==> config.mk <==
export PLATFORM = asap7
export DESIGN_NAME = awg_param_ctrl
export DESIGN_NICKNAME = d
export VERILOG_FILES = /design/src/rtl/awg_param_ctrl.sv
export SDC_FILE = /design/constraint.sdc
export NUM_CORES = 1
export LEC_CHECK = 0
export BUFFER_PORTS_ARGS = -buffer_cell BUFx4_ASAP7_75t_R
export CAP_MARGIN = 20
export CORE_MARGIN = 1
export CORE_UTILIZATION = 40
export CORNER = BC
export CTS_BUF_LIST = BUFx16f_ASAP7_75t_R
export DETAILED_ROUTE_END_ITERATION = 7
export GPL_TIMING_DRIVEN = 0
export SLEW_MARGIN = 20
export SYNTH_ARGS = -nofsm -noshare
export SYNTH_HDL_FRONTEND = slang
export SYNTH_SLANG_ARGS = --single-unit
==> constraint.sdc <==
# times in ps, capacitances in fF
create_clock -name clk -period 570 [get_ports clk]
set_input_delay 85.5 -clock clk [delete_from_list [all_inputs] [get_ports clk]]
set_output_delay 85.5 -clock clk [all_outputs]
set_load 5 [all_outputs]
==> src/rtl/awg_param_ctrl.sv <==
// rtl/awg_param_ctrl.sv - pushbutton-driven parameter registers for the waveform generators
module awg_param_ctrl #(
  parameter int unsigned DEBOUNCE_CYCLES = 500000,
  parameter int unsigned REPEAT_DELAY    = 25000000,
  parameter int unsigned REPEAT_PERIOD   = 5000000,
  parameter int unsigned FREQ_STEP       = 16,
  parameter int unsigned PHASE_STEP      = 8
) (
  input  logic        clk,
  input  logic        rst,
  input  logic        btn_mode,
  input  logic        btn_up,
  input  logic        btn_down,
  output logic [11:0] state_freq,
  output logic [2:0]  state_amp,
  output logic [7:0]  state_phase,
  output logic [1:0]  wave_sel,
  output logic [3:0]  wave_en,
  output logic [1:0]  edit_sel
);

  localparam int DBW = $clog2(DEBOUNCE_CYCLES + 1);
  localparam int RPW = $clog2(REPEAT_DELAY + 1);
  localparam logic [DBW-1:0] DB_LAST   = DBW'(DEBOUNCE_CYCLES - 1);
  localparam logic [RPW-1:0] RP_FIRE   = RPW'(REPEAT_DELAY - 1);
  localparam logic [RPW-1:0] RP_RELOAD = RPW'(REPEAT_DELAY - REPEAT_PERIOD);
  localparam logic [12:0]    F_STEP    = 13'(FREQ_STEP);
  localparam logic [7:0]     P_STEP    = 8'(PHASE_STEP);

  typedef enum logic [1:0] {F_FREQ = 2'd0, F_AMP = 2'd1, F_PHASE = 2'd2, F_WAVE = 2'd3} field_e;

  // Button index: 0 = mode, 1 = up, 2 = down.
  logic [2:0]     btn_raw;
  logic [2:0]     sync1_q, sync2_q, deb_q, deb_prev_q, press;
  logic [DBW-1:0] db_cnt_q [3];

  assign btn_raw = {btn_down, btn_up, btn_mode};
  assign press   = deb_q & ~deb_prev_q;

  always_ff @(posedge clk) begin
    if (rst) begin
      sync1_q    <= '0;
      sync2_q    <= '0;
      deb_q      <= '0;
      deb_prev_q <= '0;
      for (int i = 0; i < 3; i++) db_cnt_q[i] <= '0;
    end else begin
      sync1_q    <= btn_raw;
      sync2_q    <= sync1_q;
      deb_prev_q <= deb_q;
      for (int i = 0; i < 3; i++) begin
        if (sync2_q[i] == deb_q[i]) begin
          db_cnt_q[i] <= '0;
        end else if (db_cnt_q[i] == DB_LAST) begin
          deb_q[i]    <= sync2_q[i];
          db_cnt_q[i] <= '0;
        end else begin
          db_cnt_q[i] <= db_cnt_q[i] + DBW'(1);
        end
      end
    end
  end

  logic mode_p, up_p, dn_p;
  assign mode_p = press[0];
  assign up_p   = press[1];
  assign dn_p   = press[2];

  field_e field_q, field_d;
  logic   rep_field;

  always_ff @(posedge clk) begin
    if (rst) field_q <= F_FREQ;
    else     field_q <= field_d;
  end

  always_comb begin
    field_d = field_q;
    if (mode_p) field_d = field_e'(field_q + 2'd1);
  end

  always_comb begin
    edit_sel  = field_q;
    rep_field = (field_q == F_FREQ) || (field_q == F_PHASE);
  end

  // Once both directions are held together, repeat stays off until both are released.
  logic           block_q, block_d, rep_run, rep_fire;
  logic [RPW-1:0] rep_cnt_q, rep_cnt_d;

  always_comb begin
    block_d  = (block_q | (deb_q[1] & deb_q[2])) & (deb_q[1] | deb_q[2]);
    rep_run  = (deb_q[1] ^ deb_q[2]) & ~block_q & rep_field;
    rep_fire = rep_run && (rep_cnt_q == RP_FIRE);
    if (!rep_run || up_p || dn_p || mode_p) rep_cnt_d = '0;
    else if (rep_fire)                      rep_cnt_d = RP_RELOAD;
    else                                    rep_cnt_d = rep_cnt_q + RPW'(1);
  end

  logic up_ev, dn_ev, step_up, step_dn;
  assign up_ev   = (up_p | (rep_fire & deb_q[1])) & ~mode_p;
  assign dn_ev   = (dn_p | (rep_fire & deb_q[2])) & ~mode_p;
  assign step_up = up_ev & ~dn_ev;
  assign step_dn = dn_ev & ~up_ev;

  logic [11:0] freq_q, freq_d;
  logic [2:0]  amp_q, amp_d;
  logic [7:0]  phase_q, phase_d;
  logic [1:0]  wave_q, wave_d;
  logic [3:0]  wave_en_q, wave_en_d;
  logic [12:0] freq_sum, freq_dif;

  always_comb begin
    freq_d   = freq_q;
    amp_d    = amp_q;
    phase_d  = phase_q;
    wave_d   = wave_q;
    freq_sum = {1'b0, freq_q} + F_STEP;
    freq_dif = {1'b0, freq_q} - F_STEP;
    case (field_q)
      F_FREQ: begin
        if (step_up) freq_d = (freq_sum > 13'd4095) ? 12'd4095 : freq_sum[11:0];
        if (step_dn) freq_d = (freq_dif[12] || freq_dif == 13'd0) ? 12'd1 : freq_dif[11:0];
      end
      F_AMP: begin
        if (step_up && amp_q != 3'd7) amp_d = amp_q + 3'd1;
        if (step_dn && amp_q > 3'd1)  amp_d = amp_q - 3'd1;
      end
      F_PHASE: begin
        if (step_up) phase_d = phase_q + P_STEP;
        if (step_dn) phase_d = phase_q - P_STEP;
      end
      default: begin
        if (step_up) wave_d = wave_q + 2'd1;
        if (step_dn) wave_d = wave_q - 2'd1;
      end
    endcase
    wave_en_d = 4'b0001 << wave_d;
  end

  always_ff @(posedge clk) begin
    if (rst) begin
      freq_q    <= 12'd16;
      amp_q     <= 3'd1;
      phase_q   <= 8'd0;
      wave_q    <= 2'd0;
      wave_en_q <= 4'b0001;
      block_q   <= 1'b0;
      rep_cnt_q <= '0;
    end else begin
      freq_q    <= freq_d;
      amp_q     <= amp_d;
      phase_q   <= phase_d;
      wave_q    <= wave_d;
      wave_en_q <= wave_en_d;
      block_q   <= block_d;
      rep_cnt_q <= rep_cnt_d;
    end
  end

  assign state_freq  = freq_q;
  assign state_amp   = amp_q;
  assign state_phase = phase_q;
  assign wave_sel    = wave_q;
  assign wave_en     = wave_en_q;

endmodule
==> results of run 1 <==
-- worst max-delay path: stages (launching register included) --
cell and delay (ps):
DFFHQNx1 51, XOR2x2 33, AND5x1 31, AND4x1 40, OA211x2 26, BUFx2 24
NAND2x1 15, INVx1 20, BUFx2 36, FAx1 29, INVx1 16, FAx1 17
XNOR2x2 26, AND3x1 18, OA21x2 15
-- cells by family (layout without fill, tap and decap cells) --
kind of cell / after synthesis / count (layout) / share of synthesized area
and+or+nand+nor: 314 / 314 / 0.3421
DFF: 121 / 121 / 0.4158
buffers and inverters: 92 / 155 / 0.06082
other: 1 / 3 / 0.0005155
xor gates and xnor gates: 29 / 29 / 0.05481
AOI/OAI and AO/OA: 87 / 87 / 0.1196
adders and majority gates: 3 / 3 / 0.006357
-- sequential cells by signal (all words and copies together), names as in the netlist --
register	count
db_cnt_q	57
rep_cnt_q	25
state_freq	10
state_phase	5
wave_en	4
deb_prev_q	3
deb_q	3
state_amp	3
sync1_q	3
sync2_q	3
edit_sel	2
wave_sel	2
block_q	1
-- stage by stage --
stage | instance area (µm²) | util | std cells | hold WS (ps) | setup slack (ps)
4_1_cts | 98.85 | 0.4756 | 818 | 33.55 | 157.3
5_1_grt | 98.85 | 0.4756 | 818 | 34.70 | 141.4
2_1_floorplan | 84.94 | - | 649 | 32.84 | 193.4
3_5_place_dp | 91.20 | 0.4387 | 786 | 33.21 | 155.8
6_report | 98.85 | 0.4756 | 818 | 33.46 | 156.1
3_3_place_gp | 91.20 | 0.4387 | 786 | 32.98 | 158.8
-- synth_stat cells --
cell type  instances  share of area
NAND2x1           59          0.061
BUFx6f             1         0.0017
BUFx2             34          0.029
OAI21x1           22          0.030
AND4x1            12          0.014
FAx1               2         0.0048
OR4x1             19          0.023
AO21x1            17          0.018
OR2x2             20          0.021
XOR2x2            15          0.028
DFFHQNx1         121           0.42
MAJx2              1         0.0015
OA21x2            12          0.014
NOR3x1             4         0.0076
XNOR2x2           14          0.026
OR3x1             38          0.039
AOI22x1            1         0.0017
AND3x1            77          0.079
OR5x1             11          0.015
AOI21x1            8          0.011
TIELOx1            1        0.00052
AOI221x1           2         0.0048
NAND3x1            2         0.0038
OA211x2           13          0.018
NOR2x1            25          0.026
BUFx3              1         0.0010
AOI211x1           3         0.0062
OA31x2             2         0.0052
INVx1             56          0.029
AO221x1            3         0.0052
AND2x2            35          0.036
AO32x1             4         0.0055
AND5x1            12          0.016
-- power groups by stage --
stage | combinational [mW] | sequential, mW | clock [mW]
after detailed placement | 0.00940 | 0.332 | 0
after global routing | 0.00987 | 0.323 | 0.534
after floorplan | 0.00736 | 0.332 | 0
final | 0.00934 | 0.324 | 0.518
after global placement | 0.00939 | 0.332 | 0
after CTS | 0.00943 | 0.324 | 0.523
-- layout make-up --
class / instances / area share
inverter: 56 / 0.02478
tap: 106 / 0.03127
multi-input combinational: 433 / 0.4488
timing repair buffer: 31 / 0.03201
clock inverter: 11 / 0.009292
clock buffer: 21 / 0.06814
tie: 3 / 0.001327
buffer: 36 / 0.02743
sequential: 121 / 0.3569
-- path summary, 6_finish.rpt --
| check | start | to | slack (ps) | depth (start not counted) |
|---|---|---|---|---|
| worst min register to register | sync1_q[2] | sync2_q[2] | 33 | 1 |
| worst min-delay path | sync1_q[2] | sync2_q[2] | 33 | 1 |
| worst max register to register | deb_q[1] | state_phase[6] | 156 | 14 |
| worst max-delay path | deb_q[1] | state_phase[6] | 156 | 14 |
-- per-layer routing --
layer  part of all wire  wire, µm  GRT usage  up-vias
M2                 0.44       650     0.1524     3082
M1                    -         -          -     2333
M6                    0         0          0        0
M4                0.049        73    0.02110       48
M3                 0.49       720     0.1343      180
M7                    0         0          0        -
M5                0.020        30    0.01806        0
==> flow_metrics.env, run 1 <==
export IMPL_io_pins=36
export IMPL_setup_tns_ps=0
export IMPL_setup_violations=0
export IMPL_via_count=5643
export IMPL_grt_total_usage=0.06692
export IMPL_wirelength_mm=1.475
export IMPL_seq_area_um2=35.28
export IMPL_fmax_ghz=2.416
export IMPL_clk_latency_ps=48
export IMPL_coreArea_um2=207.9
export IMPL_die_w_um=16.56
export IMPL_drt_vias_per_instance=6.899
export IMPL_total_power_mw=0.8513
export IMPL_post_cts_setup_buffers=0
export IMPL_seqPwrFrac=0.381
export IMPL_slew_headroom=0.8254
export IMPL_grt_pass1_wl_mm=2.475
export IMPL_start_util=0.4082
export IMPL_place_congestion=0.5720
export IMPL_multiInputGateArea_um2=44.37
export IMPL_drv_slew=0
export IMPL_die_y_um=16.56
export IMPL_drc_errors=0
export IMPL_arrival_ps=451
export IMPL_diodes=0
export IMPL_grt_overflow=0
export IMPL_grt_start_max_net_pins=17
export IMPL_cts_hold_buf=0
export IMPL_cts_htree_levels=4
export IMPL_filler_cell_count=993
export IMPL_layout_commonest_cell="DFFHQNx1"
export IMPL_worstSetupEndpointType="register"
export IMPL_cts_buffer_depth=2
export IMPL_cts_tree="built"
export IMPL_clock_sinks=121
export IMPL_period_share=0.7262
export IMPL_ys_types=33
export IMPL_yosysWarnings=1
export IMPL_drtAntennaViolNets=0
export IMPL_wl_per_cell_um=1.803
export IMPL_final_nets=706
export IMPL_maxCapViolations=0
export IMPL_portBuffers=31
export IMPL_grt_pass1_vias=5540
export IMPL_drtIter0Drc=173
export IMPL_rsz0062_at_grt="no"
export IMPL_dp_hpwl_mm=1.061
export IMPL_final_cell_mix="DFFHQNx1 (121), AND3x1 (77), NAND2x1 (59)"
export IMPL_hold_viol=0
export IMPL_worstHoldPathType="register to register"
export IMPL_p_int_mw=0.6718
export IMPL_ys_seq_elements=121
export IMPL_worst_pin_slew_ps=55.88
export IMPL_cp_data_required_time_ps=607
export IMPL_power_leakage_nw=66.17
export IMPL_synth_area_per_cell_um2=0.1312
export IMPL_clk_pin_slew_ps=9
export IMPL_cts_resized=0
export IMPL_netlist_area_um2=84.86
export IMPL_path_class="register to register"
export IMPL_swShare=0.2107
export IMPL_areaGrowthSynthToFinish_pct=16.49
export IMPL_postSynthCellCount=647
export IMPL_peakVddDrop_mv=3.709
export IMPL_p_per_area_nw_per_um2=8612
export IMPL_ys_seq_area_frac=0.4158
export IMPL_die_area_um2=274.4
export IMPL_cp_start_kind="register"
export IMPL_skew_ps=6.235
export IMPL_crit_fanout=11
export IMPL_p_clk_frac=0.608
export IMPL_rows=53
export IMPL_combPwrFrac=0.011
export IMPL_drive_gt1_frac=0.2963
export IMPL_drt_first_pass_iters=4
export IMPL_outcome="completed"
export IMPL_switchingPower_mw=0.1794
export IMPL_numCtsBuffers=17
export IMPL_root_buffer="BUFx16f"
export IMPL_finalCriticalPeriod_ps=413.9
(Power assumes the default switching activity.)
==> run 2: changes to the inputs <==
Clock period 570 ps to 400 ps, I/O delays scaled along.
==> run 2 against run 1 <==
Global-route usage unchanged. Sequential cell count unchanged. Via count up 0.34%. Largest cell class unchanged. Count of clock-buffer cells in the layout unchanged. Die area stayed put. Combinational power increased by 42%. Power up 42%. Clock power grew 42%. Setup slack worse by 140 ps. Critical endpoint unchanged. First-iteration DRC count is 16% lower. Worst hold slack worse by 4.0 ps.
==> flow_metrics.env, run 2 (synthesis results as in run 1) <==
export IMPL_slew_headroom=0.8253
export IMPL_cts_tree="built"
export IMPL_p_per_area_nw_per_um2=12230
export IMPL_io_pins=36
export IMPL_worstSetupEndpointType="register"
export IMPL_cts_hold_buf=0
export IMPL_cp_start_kind="register"
export IMPL_place_area_um2=91.20
export IMPL_r2r_slack_ps=19
export IMPL_regMostFlops="db_cnt_q"
export IMPL_worst_pin_slew_ps=55.90
export IMPL_rows=53
export IMPL_clock_sinks=121
export IMPL_combPwrFrac=0.011
export IMPL_diodes=0
export IMPL_skew_ps=7.082
export IMPL_finalCriticalPeriod_ps=380.9
export IMPL_drtIter0Drc=146
export IMPL_swShare=0.2103
export IMPL_path_class="register to register"
export IMPL_portBuffers=31
export IMPL_setup_violations=0
export IMPL_period_share=0.9522
export IMPL_grt_start_max_net_pins=17
export IMPL_wirelength_mm=1.475
export IMPL_via_count=5662
export IMPL_switchingPower_mw=0.2550
export IMPL_drt_vias_per_instance=6.905
export IMPL_drtAntennaViolNets=0
export IMPL_drc_errors=0
export IMPL_clk_latency_ps=48
export IMPL_final_cell_mix="DFFHQNx1 (119), AND3x1 (77), NAND2x1 (59)"
export IMPL_arrival_ps=418
export IMPL_power_leakage_nw=66.68
export IMPL_crit_fanout=11
export IMPL_drv_slew=0
export IMPL_p_clk_frac=0.608
export IMPL_dp_hpwl_mm=1.061
export IMPL_crit_end="state_phase[6]"
export IMPL_grt_pass1_vias=5540
export IMPL_largest_register_ffs=57
export IMPL_areaGrowthSynthToFinish_pct=16.82
export IMPL_fmax_ghz=2.625
export IMPL_cts_htree_levels=4
export IMPL_layout_commonest_cell="DFFHQNx1"
export IMPL_clk_pin_slew_ps=9
export IMPL_hold_viol=0
export IMPL_wl_per_cell_um=1.799
export IMPL_final_nets=708
export IMPL_r2r_start="deb_q[1]"
export IMPL_root_buffer="BUFx16f"
export IMPL_rsz0062_at_grt="no"
export IMPL_die_area_um2=274.4
export IMPL_seqPwrFrac=0.381
export IMPL_crit_start="deb_q[1]"
export IMPL_cts_buffer_depth=2
export IMPL_place_congestion=0.5720
export IMPL_die_w_um=16.56
export IMPL_coreArea_um2=207.9
export IMPL_worstHoldPathType="input port to register"
export IMPL_r2r_cells=14
export IMPL_final_util=0.4769
export IMPL_cp_data_required_time_ps=437
export IMPL_peakVddDrop_mv=5.277
export IMPL_final_cell_area_um2=99.13
export IMPL_outcome="completed"
export IMPL_numCtsBuffers=17
export IMPL_die_y_um=16.56
export IMPL_drive_gt1_frac=0.3039
export IMPL_grt_total_usage=0.06692
export IMPL_start_util=0.4082
export IMPL_grt_pass1_wl_mm=2.475
export IMPL_grt_overflow=0
export IMPL_maxCapViolations=0
export IMPL_p_int_mw=0.9574
export IMPL_drt_first_pass_iters=4
export IMPL_worstReg2RegEnd="state_phase[6]"
[run 2: changes by cell type in the layout (fill, tap and decap cells not counted)]
cell	previous run	this run
BUFx3	1	3
BUFx2	34	33
BUFx4f	0	1
AND4x2	0	1
INVx1	56	55
DFFHQNx1	121	119
DFFHQNx2	0	2
INVx2	3	4
AND4x1	12	11
[run 2: layout make-up]
class	instances	area [µm²]
tie	3	0.1312
sequential	121	35.31
clock buffer	21	6.736
fill	990	108.7
timing repair buffer	33	3.339
buffer	36	2.756
tap	106	3.091
inverter	56	2.464
clock inverter	11	0.9185
multi-input combinational	433	44.38
[run 2: routing by layer]
layer,wire [µm],global-route usage
M2,643,0.1524
M3,727,0.1343
M4,72,0.02110
M5,31,0.01806
M6,0,0
M7,0,0
[run 2: metrics by stage]
stage	hold WS (ps)	setup TNS [ps]	setup WS (ps)	total power [mW]	instances
after global routing	28.92	0	6.211	1.235	820
after global placement	32.98	-14.66	-11.17	0.4868	786
after CTS	26.66	0	1.726	1.220	818
after floorplan	32.84	0	23.41	0.4838	649
after detailed placement	33.21	-21.52	-14.19	0.4868	786
final	29.44	0	19.11	1.213	820
[run 2: how the worst min path moves through the flow]
stage / startpoint / to / slack, ps / depth (start not counted)
3_5_place_dp: sync1_q[2] / sync2_q[2] / 33 / 1
4_1_cts: btn_up / sync1_q[1] / 27 / 2
2_1_floorplan: sync1_q[0] / sync2_q[0] / 33 / 1
3_3_place_gp: sync1_q[0] / sync2_q[0] / 33 / 1
6_report: btn_down / sync1_q[2] / 29 / 2
5_1_grt: btn_up / sync1_q[1] / 29 / 2
[run 2: power by group through the flow]
| stage | Combinational, mW | Clock (mW) | Sequential, mW |
|---|---|---|---|
| after floorplan | 0.0105 | 0 | 0.473 |
| final | 0.0133 | 0.738 | 0.462 |
| after global routing | 0.0140 | 0.761 | 0.461 |
| after CTS | 0.0134 | 0.745 | 0.462 |
| after detailed placement | 0.0134 | 0 | 0.473 |
| after global placement | 0.0134 | 0 | 0.473 |
[run 2: critical path: stages, from the launching register on]
cell      delay [ps]
DFFHQNx2          50
XOR2x2            30
AND5x1            31
AND4x2            36
OA211x2           23
BUFx2             23
NAND2x1           17
INVx2             15
BUFx4f            24
FAx1              23
INVx1             15
FAx1              17
XNOR2x2           25
AND3x1            18
OA21x2            15
[run 2: what timing repair did]
| action | 4_1_cts | 5_1_grt |
|---|---|---|
| resized for setup | 2 | 4 |
| setup buffers | 0 | 2 |
| gates cloned | 0 | 0 |
| endpoints found under the hold margin | 0 | 0 |
| endpoints found under the setup margin | 3 | 3 |
| pin swaps | 0 | 1 |
==> run 3: changes to the inputs <==
Settings changed: CORE_UTILIZATION 40 to 51, PLACE_DENSITY from default to 0.71.
==> run 3 against run 2 <==
Die area is 19% lower. Cell count shrank 1.6%. Clock skew grew 0.60 ps. Clock power shrank 7.6%. Core utilization increased by 12 points. Count of clock-buffer cells in the layout decreased by 2. Sequential cell count did not move. Maximum frequency is 2.3% lower. Setup slack got worse by 8.8 ps. Combinational power hardly changed.
==> flow_metrics.env, run 3 (synthesis results as in run 1) <==
export IMPL_portBuffers=31
export IMPL_p_per_area_nw_per_um2=11800
export IMPL_crit_cells=14
export IMPL_dp_hpwl_mm=1.004
export IMPL_numCtsBuffers=17
export IMPL_crit_end="state_phase[6]"
export IMPL_outcome="completed"
export IMPL_cts_tree="built"
export IMPL_hold_start="sync1_q[1]"
export IMPL_drtIter0Drc=131
export IMPL_final_nets=707
export IMPL_crit_start="deb_q[1]"
export IMPL_io_pins=36
export IMPL_clk_pin_slew_ps=9
export IMPL_worst_pin_slew_ps=58.00
export IMPL_peakVddDrop_mv=4.625
export IMPL_drc_errors=0
export IMPL_r2r_cells=14
export IMPL_cp_data_required_time_ps=435
export IMPL_period_share=0.9743
export IMPL_power_leakage_nw=65.80
export IMPL_coreArea_um2=163.1
export IMPL_setup_violations=0
export IMPL_grt_total_usage=0.07973
export IMPL_worstSetupEndpointType="register"
export IMPL_path_class="register to register"
export IMPL_finalCriticalPeriod_ps=389.7
export IMPL_regMostFlops="db_cnt_q"
export IMPL_cp_start_kind="register"
export IMPL_root_buffer="BUFx16f"
export IMPL_crit_path_cell_trace="XOR2x2, AND5x1, AND4x2, OA211x2, BUFx2, NAND2x1, INVx1, BUFx4f, FAx1, INVx1, FAx1, XNOR2x2, AND3x1, OA21x2"
export IMPL_hold_viol=0
export IMPL_fmax_ghz=2.566
export IMPL_grt_start_max_net_pins=17
export IMPL_final_cell_area_um2=98.05
export IMPL_areaGrowthSynthToFinish_pct=15.55
export IMPL_via_count=5737
export IMPL_skew_ps=7.684
export IMPL_place_area_um2=90.85
export IMPL_die_area_um2=222.0
export IMPL_grt_pass1_wl_mm=2.377
export IMPL_cp_top_family="simple AND/OR/NAND/NOR gates"
export IMPL_worstReg2RegEnd="state_phase[6]"
export IMPL_slew_headroom=0.8187
export IMPL_clk_latency_ps=49
export IMPL_cts_htree_levels=4
export IMPL_arrival_ps=425
export IMPL_final_cell_mix="DFFHQNx1 (119), AND3x1 (77), NAND2x1 (59)"
export IMPL_drt_first_pass_iters=4
export IMPL_diodes=0
export IMPL_critPathMaxStageDelay_ps=50
export IMPL_die_y_um=14.90
export IMPL_crit_fanout=11
export IMPL_setup_tns_ps=0
export IMPL_cts_hold_buf=0
export IMPL_r2r_slack_ps=10
export IMPL_drt_vias_per_instance=7.109
export IMPL_drive_gt1_frac=0.2987
export IMPL_die_w_um=14.90
export IMPL_place_congestion=0.5486
export IMPL_r2r_start="deb_q[1]"
export IMPL_cts_buffer_depth=2
export IMPL_worstHoldPathType="register to register"
export IMPL_layout_commonest_cell="DFFHQNx1"
export IMPL_grt_pass1_vias=5443
export IMPL_wirelength_mm=1.421
export IMPL_crit_buf_inv=4
export IMPL_rsz0062_at_grt="no"
export IMPL_drv_slew=0
export IMPL_drt_m2_wl_um=586
export IMPL_wl_m3_um=712
export IMPL_rows=47
export IMPL_start_util=0.5203
export IMPL_wl_per_cell_um=1.761
export IMPL_dr_wl_m4_um=92
export IMPL_maxCapViolations=0
export IMPL_grt_overflow=0
export IMPL_clock_sinks=121
export IMPL_drtAntennaViolNets=0
export IMPL_largest_register_ffs=57
export IMPL_slowest_stage="DFFHQNx2"
==> run 3: per-stage QoR <==
stage	hold slack, ps	instances	utilization	setup WS [ps]	total power, mW
floorplan	32.84	649	-	23.41	0.4838
global placement	32.94	774	0.5570	-8.051	0.4866
detailed placement	33.08	774	0.5570	-11.80	0.4866
CTS	28.65	806	0.6002	0.1771	1.161
global route	29.38	807	0.6012	1.097	1.177
finish	30.89	807	0.6012	10.27	1.157
==> run 3: layout make-up <==
class,instances,area [µm²]
fillers,816,65.04
clock inverters,13,0.9331
tie cells,3,0.1312
repair buffers,32,3.251
inverters,56,2.449
multi-input cells,433,44.38
plain buffers,36,2.756
flip-flops and latches,121,35.31
well taps,94,2.741
clock buffers,19,6.094
==> run 3: layer usage <==
metal	global-route usage	share of wire
M3	0.1611	0.50
M7	0	0
M6	0	0
M2	0.1767	0.41
M4	0.02750	0.065
M5	0.02256	0.020
==> run 3: worst min path at each step <==
stage                 end  slack, ps  cells after the start
2_1_floorplan  sync2_q[0]         33                      1
3_3_place_gp   sync2_q[0]         33                      1
3_5_place_dp   sync2_q[0]         33                      1
4_1_cts        sync1_q[2]         29                      2
5_1_grt        sync1_q[2]         29                      2
6_report       sync2_q[1]         31                      1
==> run 3: what timing repair did <==
action | 4_1_cts | 5_1_grt
setup buffers | 0 | 1
pin swaps | 0 | 1
endpoints found under the setup margin | 3 | 3
resized for setup | 1 | 4
==> run 3: worst register-to-register path: cells and delay by family, from the launching register on <==
family | cells | stage delay (ps)
AO/OA/AOI/OAI | 2 | 40
XOR/XNOR | 2 | 56
adder cells (fa/ha/maj) | 2 | 43
buffers and inverters | 4 | 89
flip-flops | 1 | 50
AND/OR/NAND/NOR | 4 | 101
==> run 3: power by group <==
group | internal (mW) | switching [mW] | leakage, nW
registers | 0.461 | 0.00117 | 19.9
logic | 0.00491 | 0.00822 | 39.1
clock network | 0.447 | 0.236 | 6.82
total | 0.912 | 0.245 | 65.8
